`src/rtl/chunked_serial_adder.sv`:
```
// chunked_serial_adder: multi-cycle adder/subtractor that processes CHUNK bits
// per clock, LSB chunk first, carrying between chunks through a register.
// A start/done handshake lets a controlling FSM launch one operation at a time.
module chunked_serial_adder #(
  parameter int WIDTH = 32,
  parameter int CHUNK = 4
) (
  input  logic             clk,
  input  logic             rst,
  input  logic             start,
  input  logic             sub,
  input  logic [WIDTH-1:0] in1,
  input  logic [WIDTH-1:0] in2,
  input  logic             c_in,
  output logic             busy,
  output logic             done,
  output logic [WIDTH-1:0] sum,
  output logic             c_out,
  output logic             overflow
);

  localparam int N     = WIDTH / CHUNK;
  localparam int IDX_W = (N > 1) ? $clog2(N) : 1;
  localparam logic [IDX_W-1:0] LAST_IDX   = IDX_W'(N - 1);
  localparam logic [WIDTH-1:0] CHUNK_MASK = WIDTH'({CHUNK{1'b1}});

  typedef enum logic [1:0] {
    IDLE = 2'd0,
    RUN  = 2'd1,
    DONE = 2'd2
  } state_t;

  state_t           state_r;
  state_t           state_next_s;
  logic             accept_s;
  logic             last_s;
  logic [WIDTH-1:0] a_r;
  logic [WIDTH-1:0] b_r;
  logic [WIDTH-1:0] psum_r;
  logic [WIDTH-1:0] psum_next_s;
  logic             carry_r;
  logic [IDX_W-1:0] idx_r;
  logic [31:0]      base_s;
  logic [CHUNK-1:0] a_chunk_s;
  logic [CHUNK-1:0] b_chunk_s;
  logic [CHUNK:0]   chunk_sum_s;
  logic             carry_msb_s;

  // Next-state decode plus the accept and final-chunk strobes
  always_comb begin
    state_next_s = state_r;
    accept_s     = 1'b0;
    last_s       = 1'b0;
    case (state_r)
      IDLE: begin
        if (start) begin
          state_next_s = RUN;
          accept_s     = 1'b1;
        end else begin
          state_next_s = IDLE;
        end
      end
      RUN: begin
        if (idx_r == LAST_IDX) begin
          state_next_s = DONE;
          last_s       = 1'b1;
        end else begin
          state_next_s = RUN;
        end
      end
      DONE: begin
        if (start) begin
          state_next_s = RUN;
          accept_s     = 1'b1;
        end else begin
          state_next_s = IDLE;
        end
      end
      default: begin
        state_next_s = IDLE;
      end
    endcase
  end

  // One chunk of addition; the carry into the chunk MSB is recovered as a^b^s
  always_comb begin
    base_s      = 32'(idx_r) * 32'(CHUNK);
    a_chunk_s   = CHUNK'(a_r >> base_s);
    b_chunk_s   = CHUNK'(b_r >> base_s);
    chunk_sum_s = {1'b0, a_chunk_s} + {1'b0, b_chunk_s} + {{CHUNK{1'b0}}, carry_r};
    psum_next_s = (psum_r & ~(CHUNK_MASK << base_s))
                | (WIDTH'(chunk_sum_s[CHUNK-1:0]) << base_s);
    carry_msb_s = a_chunk_s[CHUNK-1] ^ b_chunk_s[CHUNK-1] ^ chunk_sum_s[CHUNK-1];
  end

  // FSM state register
  always_ff @(posedge clk or posedge rst) begin
    if (rst) begin
      state_r <= IDLE;
    end else begin
      state_r <= state_next_s;
    end
  end

  // Operand capture on accept, then chunk-by-chunk accumulation while running
  always_ff @(posedge clk or posedge rst) begin
    if (rst) begin
      a_r     <= '0;
      b_r     <= '0;
      psum_r  <= '0;
      carry_r <= 1'b0;
      idx_r   <= '0;
    end else if (accept_s) begin
      a_r     <= in1;
      b_r     <= sub ? ~in2 : in2;
      psum_r  <= '0;
      carry_r <= sub ? 1'b1 : c_in;
      idx_r   <= '0;
    end else if (state_r == RUN) begin
      psum_r  <= psum_next_s;
      carry_r <= chunk_sum_s[CHUNK];
      idx_r   <= last_s ? '0 : idx_r + IDX_W'(1);
    end else begin
      idx_r   <= idx_r;
    end
  end

  // Registered status flags; results only move on the final chunk
  always_ff @(posedge clk or posedge rst) begin
    if (rst) begin
      busy     <= 1'b0;
      done     <= 1'b0;
      sum      <= '0;
      c_out    <= 1'b0;
      overflow <= 1'b0;
    end else begin
      busy <= (state_next_s == RUN);
      done <= last_s;
      if (last_s) begin
        sum      <= psum_next_s;
        c_out    <= chunk_sum_s[CHUNK];
        overflow <= carry_msb_s ^ chunk_sum_s[CHUNK];
      end else begin
        sum      <= sum;
      end
    end
  end

endmodule

```
`config.mk`:
```
export PLATFORM = asap7
export DESIGN_NAME = chunked_serial_adder
export DESIGN_NICKNAME = d
export VERILOG_FILES = /design/src/rtl/chunked_serial_adder.sv
export SDC_FILE = /design/constraint.sdc
export NUM_CORES = 1
export LEC_CHECK = 0
export ABC_AREA = 0
export BUFFER_PORTS_ARGS = -buffer_cell BUFx4_ASAP7_75t_R
export CAP_MARGIN = 20
export CORE_ASPECT_RATIO = 0.5
export CORE_MARGIN = 1
export CORE_UTILIZATION = 30
export CORNER = BC
export CTS_CLUSTER_SIZE = 24
export DETAILED_ROUTE_END_ITERATION = 8
export PLACE_DENSITY = 0.49
export SYNTH_ARGS = -nofsm -noshare
export SYNTH_HDL_FRONTEND = slang
export SYNTH_SLANG_ARGS = --single-unit
```
`constraint.sdc`:
```
# times in ps, capacitances in fF
create_clock -name clk -period 1000 [get_ports clk]
set_input_delay 100 -clock clk [delete_from_list [all_inputs] [get_ports clk]]
set_output_delay 100 -clock clk [all_outputs]
set_load 2 [all_outputs]
```
==> metrics, run 1 <==
main area contributors after synthesis=DFFASRHQNx1_ASAP7_75t_R, OA21x2_ASAP7_75t_R, NAND2x1_ASAP7_75t_R, XOR2x2_ASAP7_75t_R, BUFx2_ASAP7_75t_R; First-pass DRT Iterations=4; worst-case setup slack after placement=548 ps; routed via count=6,600; classification of the worst setup path=reg -> reg; Crit. End Element=flop; drt first-iter violations=165; startpoint types=flop; layout-stage area growth over the synthesis result=23.5%; number of cells traversed by the worst hold path=1; area of the multi-input gates=42.3 um2; leak pwr=62.7 nW; die span in y=14.9 um; wire length of the first global-routing pass=3.45 mm; final setup violation count=0; Clock Path Buffers=2; Total Wirelength=2.24 mm; Main synth FF type=DFFASRHQNx1_ASAP7_75t_R; remaining max-slew budget at the tightest pin=27.3%; core box area=325 um2; Die X=27.7 um; number of fill cells in the layout=1,609; number of nets in the finished design=925; achievable clock frequency=2170 MHz; Diodes inserted=0; number of clock sinks=132; post-DR wirelength/cell=2.28 um; via density per instance=6.73; number of input and output port buffers inserted=104; via count of the first global-routing pass=6,111; final worst-path cycle share=46.1%; clock tree root driver cell=BUFx8_ASAP7_75t_R; final number of max-transition violations=0; number of design rule violations left after detail routing=0; synthesized instance count=643; clock latency of the later-clocked register in the worst-skew pair=62 ps; Worst Path Arrival=503 ps; Initial Utilization=30.5%; setup repair after global routing missed its margin=false; cell area after synthesis=99.3 um2; post-route minimum period=461 ps; number of hold violations in the final report=0; setup ws final=539 ps; largest family of logic cells by synthesized area=compound AO/OA/AOI/OAI gates; count of warnings emitted by yosys=1; number of instances resized during post-cts repair=0; Data required, critical path=1042 ps; adder and majority cell fraction of the synthesized area=0.940%; fraction of final layout cells with drive strength greater than 1=36.3%; Congestion Overflow GR=0; total global routing track utilization=6.78%; largest driver fanout on the critical path=27; clock-pin transition on the worst setup and hold timing paths=9 ps; largest net degree at the start of global routing=72; xor/xnor cell area share of the yosys netlist=6.01%; area enclosed by the die boundary=412 um2; design area=123 um2; number of buffers added by the clock tree synthesis step=17; share of synthesized cell area in and, or, nand and nor gates=14.8%; final weighted congestion in routability-driven placement=0.545; result of the run=finished clean; number of maximum-capacitance violations=0; number of different library cells in the post-synthesis netlist=38; IO Pins=105; TritonCTS clock tree=built; proportion of netlist area held by the largest area contributor=50.4%; half-perimeter wire length of the detailed placement result=1.58 mm; Worst Max-Slew Pin Slew=233 ps; num rows=47; Max Clock Skew=6.92 ps; antenna-violating nets left=0; compound-gate portion of the synthesized area=20.8%; H-tree depth=4; Synth Area per Inst=0.154 um2; PwrDens=10,800 mW/mm2; type of the worst min-delay path=reg -> reg; final sum of negative setup slack=0 ps; Cells after DPL=952; Finished Layout Cells=980; depth of the worst register-to-register path=8; count of hold-fix buffers inserted at cts=0; Placement Cell Area=116 um2; post-synth top area cell=DFFASRHQNx1_ASAP7_75t_R; proportion of synthesized flip-flops having asynchronous set or reset=100%; worst voltage drop across the vdd grid=4620 uV; Yosys reg bits=132; number of post-CTS setup repair buffers=0; sequential share of the synthesized area=50.4%; register area=50.0 um2
## area by class of cell
| class | instances | share of cell area (%) |
|---|---|---|
| sequential | 132 | 40.8 |
| tie | 132 | 4.71 |
| inverter | 67 | 2.49 |
| multi-input combinational | 395 | 34.5 |
| clock buffer | 24 | 5.26 |
| timing repair buffer | 109 | 9.21 |
| tap | 118 | 2.81 |
| clock inverter | 3 | 0.202 |
## final timing paths
kind	endpoint	startpoint	slack [ps]
worst max-delay path	psum_r[13]	idx_r[0]	539
worst min-delay path	psum_r[22]	psum_r[22]	39
worst max register to register	psum_r[13]	idx_r[0]	539
worst min register to register	psum_r[22]	psum_r[22]	39
max in group asynchronous	b_r[12]	rst	843
min in group asynchronous	sum[8]	rst	55
## state kept, by name, summed over array words and instances (netlist names)
signal	flops
sum	32
done	1
state_r	1
overflow	1
c_out	1
psum_r	28
carry_r	1
a_r	32
b_r	32
idx_r	3
## synthesized netlist by cell type (all sizes together), types with 3 or more instances
library cell and n:
AND2 20, AND3 18, AND5 6, AO21 34, AO221 3, AO32 19, AOI21 7, BUF 48
DFFASRHQN 132, INV 67, MAJ 4, NAND2 93, NOR2 8, OA21 90, OA211 9, OA22 4
OAI22 17, OR2 4, OR3 10, OR5 3, XNOR2 4, XOR2 33
## worst max-delay path, cell delays in order (launching register included)
cell and delay (ps):
DFFASRHQNx1_ASAP7_75t_R 106, INVx4_ASAP7_75t_R 37, NAND2x1_ASAP7_75t_R 51, OA222x2_ASAP7_75t_R 40
AND2x2_ASAP7_75t_R 16, AOI21x1_ASAP7_75t_R 10, FAx1_ASAP7_75t_R 31, FAx1_ASAP7_75t_R 107
AO32x1_ASAP7_75t_R 34
## stage by stage
| stage | hold WS, ps | util [%] | total power, mW |
|---|---|---|---|
| after floorplan | 36.7 | - | 0.948 |
| after global placement | 38.2 | 35.5 | 1.05 |
| after detailed placement | 37.9 | 35.5 | 1.05 |
| after CTS | 38.6 | 37.6 | 1.33 |
| after global routing | 40.8 | 37.7 | 1.37 |
| final | 38.9 | 37.7 | 1.32 |
## cells in the final DEF (no fill, tap or decap), types with 7 or more instances in the layout
cell                     instances
DFFASRHQNx1_ASAP7_75t_R        132
AO21x1_ASAP7_75t_R              34
XOR2x2_ASAP7_75t_R              33
INVx1_ASAP7_75t_R               63
BUFx16f_ASAP7_75t_R             17
OA211x2_ASAP7_75t_R              9
BUFx4_ASAP7_75t_R              104
AOI21x1_ASAP7_75t_R              7
NOR2x1_ASAP7_75t_R               8
NAND2x1_ASAP7_75t_R             91
AND2x2_ASAP7_75t_R              20
OAI22x1_ASAP7_75t_R             17
AO32x1_ASAP7_75t_R              19
OA21x2_ASAP7_75t_R              90
TIEHIx1_ASAP7_75t_R            132
AND3x1_ASAP7_75t_R              17
OR3x1_ASAP7_75t_R               10
## cells by family (layout without fill, tap and decap cells)
| group | after synthesis | in the layout |
|---|---|---|
| xor gates and xnor gates | 37 | 37 |
| DFF | 132 | 132 |
| other | 1 | 132 |
| buffers and inverters | 115 | 203 |
| AOI/OAI and AO/OA | 188 | 188 |
| and+or+nand+nor | 164 | 164 |
| adders and majority gates | 6 | 6 |
## power breakdown
group | leakage (nW) | internal, mW | switching [mW]
Combinational | 40.7 | 0.323 | 0.321
Clock | 6.55 | 0.183 | 0.0896
Sequential | 15.5 | 0.325 | 0.0799
## layer usage
layer / up-vias / wire length, um / track usage [%]
M7: - / 0 / 0
M6: 0 / 0 / 0
M5: 0 / 91 / 2.38
M4: 115 / 138 / 2.41
M3: 297 / 1090 / 12.7
M2: 3752 / 919 / 15.8
M1: 2436 / - / -
Power figures use the tool's default switching activity.
==> inputs of run 2 (changes only) <==
==> constraint.sdc (replaced) <==
# times in ps, capacitances in fF
create_clock -name clk -period 480 [get_ports clk]
set_input_delay 48 -clock clk [delete_from_list [all_inputs] [get_ports clk]]
set_output_delay 48 -clock clk [all_outputs]
set_load 2 [all_outputs]
==> run 2 against run 1 <==
Compared with the run above: non-clock buffer count grew 4; sequential share of layout area fell by 0.23 points; core utilization up 0.21 points; routed wire length up 2.1%; clock power increased by 120%; critical path depth unchanged; sequential cell count unchanged; hold slack got worse by 32 ps; die area unchanged; total power rose by 110%; count of clock-buffer cells in the layout is 2 lower; critical endpoint is now psum_r[25]; largest cell class unchanged; largest power group unchanged.
==> metrics, run 2 (synthesis gave the netlist of run 1 again) <==
clock latency of the later-clocked register in the worst-skew pair=61 ps; number of fill cells in the layout=1,612; hold slack=6.91 ps; classification of the worst setup path=reg -> reg; Initial Utilization=30.5%; wire length of the first global-routing pass=3.50 mm; Congestion Overflow GR=0; number of instances resized during post-cts repair=0; cell seen most often among critical-path stages=FAx1_ASAP7_75t_R; final number of max-transition violations=0; core box area=325 um2; Worst Path Arrival=458 ps; clock tree root driver cell=BUFx8_ASAP7_75t_R; commonest non-fill, non-tap cells in the layout=DFFASRHQNx1_ASAP7_75t_R, TIEHIx1_ASAP7_75t_R, BUFx4_ASAP7_75t_R; Cells after DPL=957; number of design rule violations left after detail routing=0; number of clock sinks=132; Clock Path Buffers=2; Total Wirelength=2.29 mm; final cell utilization of the core=37.9%; final sum of negative setup slack=0 ps; number of buffers added by the clock tree synthesis step=17; total global routing track utilization=6.85%; Diodes inserted=0; PwrDens=22,600 mW/mm2; layout-stage area growth over the synthesis result=24.2%; Crit. End Element=flop; Data required, critical path=522 ps; count of hold-fix buffers inserted at cts=0; drt first-iter violations=166; IO Pins=105; half-perimeter wire length of the detailed placement result=1.63 mm; largest net degree at the start of global routing=69; die span in y=14.9 um; number of hold violations in the final report=0; delay of the slowest cell on the worst path=111 ps; antenna-violating nets left=0; type of the worst min-delay path=in -> reg; achievable clock frequency=2410 MHz; H-tree depth=4; post-route minimum period=416 ps; final setup violation count=0; final weighted congestion in routability-driven placement=0.558; Worst Max-Slew Pin Slew=208 ps; startpoint types=flop; Die X=27.7 um; Max Clock Skew=6.50 ps; number of nets in the finished design=929; slowest cell on the critical path=FAx1_ASAP7_75t_R; area enclosed by the die boundary=412 um2; result of the run=finished clean; largest driver fanout on the critical path=20; via count of the first global-routing pass=6,238; post-DR wirelength/cell=2.31 um; number of input and output port buffers inserted=104; remaining max-slew budget at the tightest pin=35.0%; First-pass DRT Iterations=4; series of cell instances along the critical path=INVx4, NAND2x1, OA222x2, AND2x2, AOI21x1, FAx1, FAx1, AO32x1; routed via count=6,734; worst voltage drop across the vdd grid=6600 uV; Finished Layout Cells=989; leak pwr=63.4 nW; clock-pin transition on the worst setup and hold timing paths=9 ps; final worst-path cycle share=86.6%; Top Registers=a_r (32), b_r (32), sum (32); fraction of final layout cells with drive strength greater than 1=37.0%; number of post-CTS setup repair buffers=0; num rows=47; setup repair after global routing missed its margin=false; via density per instance=6.81; number of maximum-capacitance violations=0; TritonCTS clock tree=built
## run 2: final cells by class
| type | instances | area, um2 | share of cell area, % |
|---|---|---|---|
| Tie cell | 132 | 5.77 | 4.68 |
| Multi-Input combinational cell | 395 | 42.3 | 34.3 |
| Sequential cell | 132 | 50.0 | 40.6 |
| Inverter | 67 | 3.05 | 2.47 |
| Clock inverter | 10 | 0.831 | 0.674 |
| Clock buffer | 22 | 6.31 | 5.12 |
| Timing Repair Buffer | 113 | 11.5 | 9.34 |
| Tap cell | 118 | 3.44 | 2.79 |
## run 2: metrics by stage
step / setup slack (ps) / power, mW / cell area [um2]
4_1_cts: 71.7 / 2.80 / 123
5_1_grt: 53.0 / 2.88 / 123
3_5_place_dp: 80.3 / 2.20 / 116
6_report: 64.5 / 2.79 / 123
2_1_floorplan: 148 / 1.97 / 105
3_3_place_gp: 87.2 / 2.20 / 116
## run 2: final timing paths
check / start / endpoint / slack [ps] / cells after the start
hold / removal: in1[2] / a_r[2] / 7 / 2
max in group asynchronous: rst / b_r[6] / 349 / 3
min in group asynchronous: rst / sum[8] / 10 / 2
setup reg to reg: idx_r[0] / psum_r[25] / 64 / 8
hold reg to reg: psum_r[20] / psum_r[20] / 39 / 1
setup / recovery: idx_r[0] / psum_r[25] / 64 / 8
## run 2: power by group
group	switching (mW)	total (mW)	internal, mW
combinational	0.698	1.37	0.673
sequential	0.145	0.823	0.678
clock	0.206	0.594	0.388
total	1.05	2.79	1.74
## run 2: per-layer routing
metal / wire length [um] / vias up / global-route usage [%]
M1: - / 2448 / -
M4: 127 / 119 / 1.96
M7: 0 / - / 0
M6: 0 / 0 / 0
M2: 935 / 3866 / 15.7
M5: 98 / 0 / 2.66
M3: 1120 / 301 / 13.3
## run 2: worst max-delay path: cells and delay by family, from the launching register on
family                     cells  cell delay (ps)
and+or+nand+nor                2               63
DFF                            1               75
buffers and inverters          1               28
adders and majority gates      2              141
AOI/OAI and AO/OA              3               84
==> inputs of run 3 (changes only) <==
--- a/config.mk
+++ b/config.mk
@@ -14,6 +14,7 @@
 export CORNER = BC
 export CTS_CLUSTER_SIZE = 24
 export DETAILED_ROUTE_END_ITERATION = 8
+export GPL_TIMING_DRIVEN = 0
 export PLACE_DENSITY = 0.49
 export SYNTH_ARGS = -nofsm -noshare
 export SYNTH_HDL_FRONTEND = slang
==> run 3 against run 2 <==
Compared with the run above: global-route usage grew 0.70 points; critical path depth increased by 3; non-clock buffer count grew 40; cell count rose by 3.9%; routed wire length increased by 11%; sequential cell count stayed put; sequential power fell by 2.7%; clock skew up 1.8 ps; total power is 3.2% higher; core utilization increased by 1.0 points; hold slack lost 1.2 ps; design area is 2.8% higher; largest power group unchanged; highest routed layer unchanged.
==> metrics, run 3 (synthesis gave the netlist of run 1 again) <==
result of the run=finished clean; PwrDens=22,700 mW/mm2; final number of max-transition violations=0; achievable clock frequency=2410 MHz; clock group share of total power=20.5%; Crit. End Element=flop; Tot Pwr=2.88 mW; number of nets in the finished design=969; Top Registers=a_r (32), b_r (32), sum (32); post-DR wirelength/cell=2.46 um; worst voltage drop across the vdd grid=6930 uV; beginning of the worst register-to-register path=idx_r[1]; switching power of the nets=1.08 mW; via count of the first global-routing pass=6,649; Data required, critical path=522 ps; Net Sw Frac=37.7%; number of maximum-capacitance violations=0; number of input and output port buffers inserted=103; number of design rule violations left after detail routing=0; wire length of the first global-routing pass=3.79 mm; clock tree root driver cell=BUFx8_ASAP7_75t_R; TritonCTS clock tree=built; total global routing track utilization=7.55%; type of the worst min-delay path=in -> async; post-route minimum period=415 ps; Clock Path Buffers=2; number of buffers added by the clock tree synthesis step=17; H-tree depth=4; clock-pin transition on the worst setup and hold timing paths=10 ps; First-pass DRT Iterations=3; Die X=27.7 um; largest driver fanout on the critical path=10; wl on M2=1.06 mm; layout-stage area growth over the synthesis result=27.6%; Max Clock Skew=8.32 ps; worst setup path start=idx_r[1]; core box area=325 um2; classification of the worst setup path=reg -> reg; fraction of final layout cells with drive strength greater than 1=39.6%; count of hold-fix buffers inserted at cts=0; final worst-path cycle share=86.4%; final sum of negative setup slack=0 ps; routed via count=6,995; worst-case setup slack after placement=74.5 ps; setup repair after global routing missed its margin=false; Worst Max-Slew Pin Slew=157 ps; Worst Path Arrival=457 ps; number of instances resized during post-cts repair=0; die span in y=14.9 um; half-perimeter wire length of the detailed placement result=1.85 mm; final weighted congestion in routability-driven placement=0.564; Logic pwr share=51.6%; remaining max-slew budget at the tightest pin=51.0%; Initial Utilization=30.5%; number of clock sinks=132; Cells after DPL=997; number of fill cells in the layout=1,676; M4 Routed Length=147 um; commonest non-fill, non-tap cells in the layout=DFFASRHQNx1_ASAP7_75t_R, TIEHIx1_ASAP7_75t_R, BUFx4_ASAP7_75t_R; largest net degree at the start of global routing=55; IO Pins=105; number of hold violations in the final report=0; setup ws final=65.1 ps; top routing layer used=M5; num rows=47; M3 WL post-DR=1.22 mm; Congestion Overflow GR=0; sequential share of power=27.8%; antenna-violating nets left=0; cell-internal power=1.79 mW; startpoint types=flop; Finished Layout Cells=1,028; clock latency of the later-clocked register in the worst-skew pair=62 ps; Total Wirelength=2.53 mm; via density per instance=6.80; number of post-CTS setup repair buffers=0; final setup violation count=0; leak pwr=66.2 nW; drt first-iter violations=124; Diodes inserted=0; area enclosed by the die boundary=412 um2
-- run 3: changes by cell type in the layout (fill, tap and decap cells not counted), sizes merged --
cell / delta
INV: -3
BUF: +42
-- run 3: power groups by stage --
stage / combinational [mW] / clock, mW / sequential, mW
floorplan: 1.18 / 0 / 0.796
global placement: 1.48 / 0 / 0.816
detailed placement: 1.48 / 0 / 0.808
CTS: 1.49 / 0.600 / 0.802
global route: 1.55 / 0.614 / 0.811
finish: 1.49 / 0.591 / 0.801
-- run 3: cell type report --
cell class	count	area [um2]	area share, %
Tie cell	132	5.77	4.56
Buffer	48	3.91	3.08
Sequential cell	132	50.0	39.5
Timing Repair Buffer	105	11.2	8.80
Inverter	67	3.05	2.41
Clock inverter	7	0.510	0.403
Tap cell	118	3.44	2.72
Clock buffer	24	6.56	5.18
Multi-Input combinational cell	395	42.3	33.4
-- run 3: per-layer routing --
metal	vias to the layer above	track usage (%)
M7	-	0
M6	0	0
M3	330	14.5
M5	0	2.89
M2	4027	17.7
M1	2526	-
M4	112	1.92
-- run 3: worst paths after layout --
| check | endpoint | slack [ps] | cells after the start |
|---|---|---|---|
| worst max-delay path | psum_r[5] | 65 | 11 |
| min in group clk | a_r[6] | 6 | 2 |
| worst max register to register | psum_r[5] | 65 | 11 |
| worst min register to register | psum_r[26] | 39 | 1 |
| max in group asynchronous | a_r[23] | 349 | 4 |
| worst min-delay path | sum[8] | 6 | 2 |
-- run 3: worst max-delay path, cell delays in order (launching register included) --
cell and delay [ps]:
DFFASRHQNx1_ASAP7_75t_R 39, BUFx3_ASAP7_75t_R 21, INVx2_ASAP7_75t_R 19, BUFx2_ASAP7_75t_R 32, BUFx2_ASAP7_75t_R 30, AO21x1_ASAP7_75t_R 16, OA222x2_ASAP7_75t_R 26, AND2x2_ASAP7_75t_R 16
AOI21x1_ASAP7_75t_R 9, FAx1_ASAP7_75t_R 29, FAx1_ASAP7_75t_R 117, AO32x1_ASAP7_75t_R 35
-- run 3: stage by stage --
stage / util, % / hold WS (ps) / instance area (um2)
6_report: 38.9 / 5.69 / 127
5_1_grt: 38.9 / 3.53 / 127
3_5_place_dp: 36.7 / 38.4 / 120
3_3_place_gp: 36.5 / 38.1 / 119
2_1_floorplan: - / 36.7 / 105
4_1_cts: 38.9 / 2.75 / 127
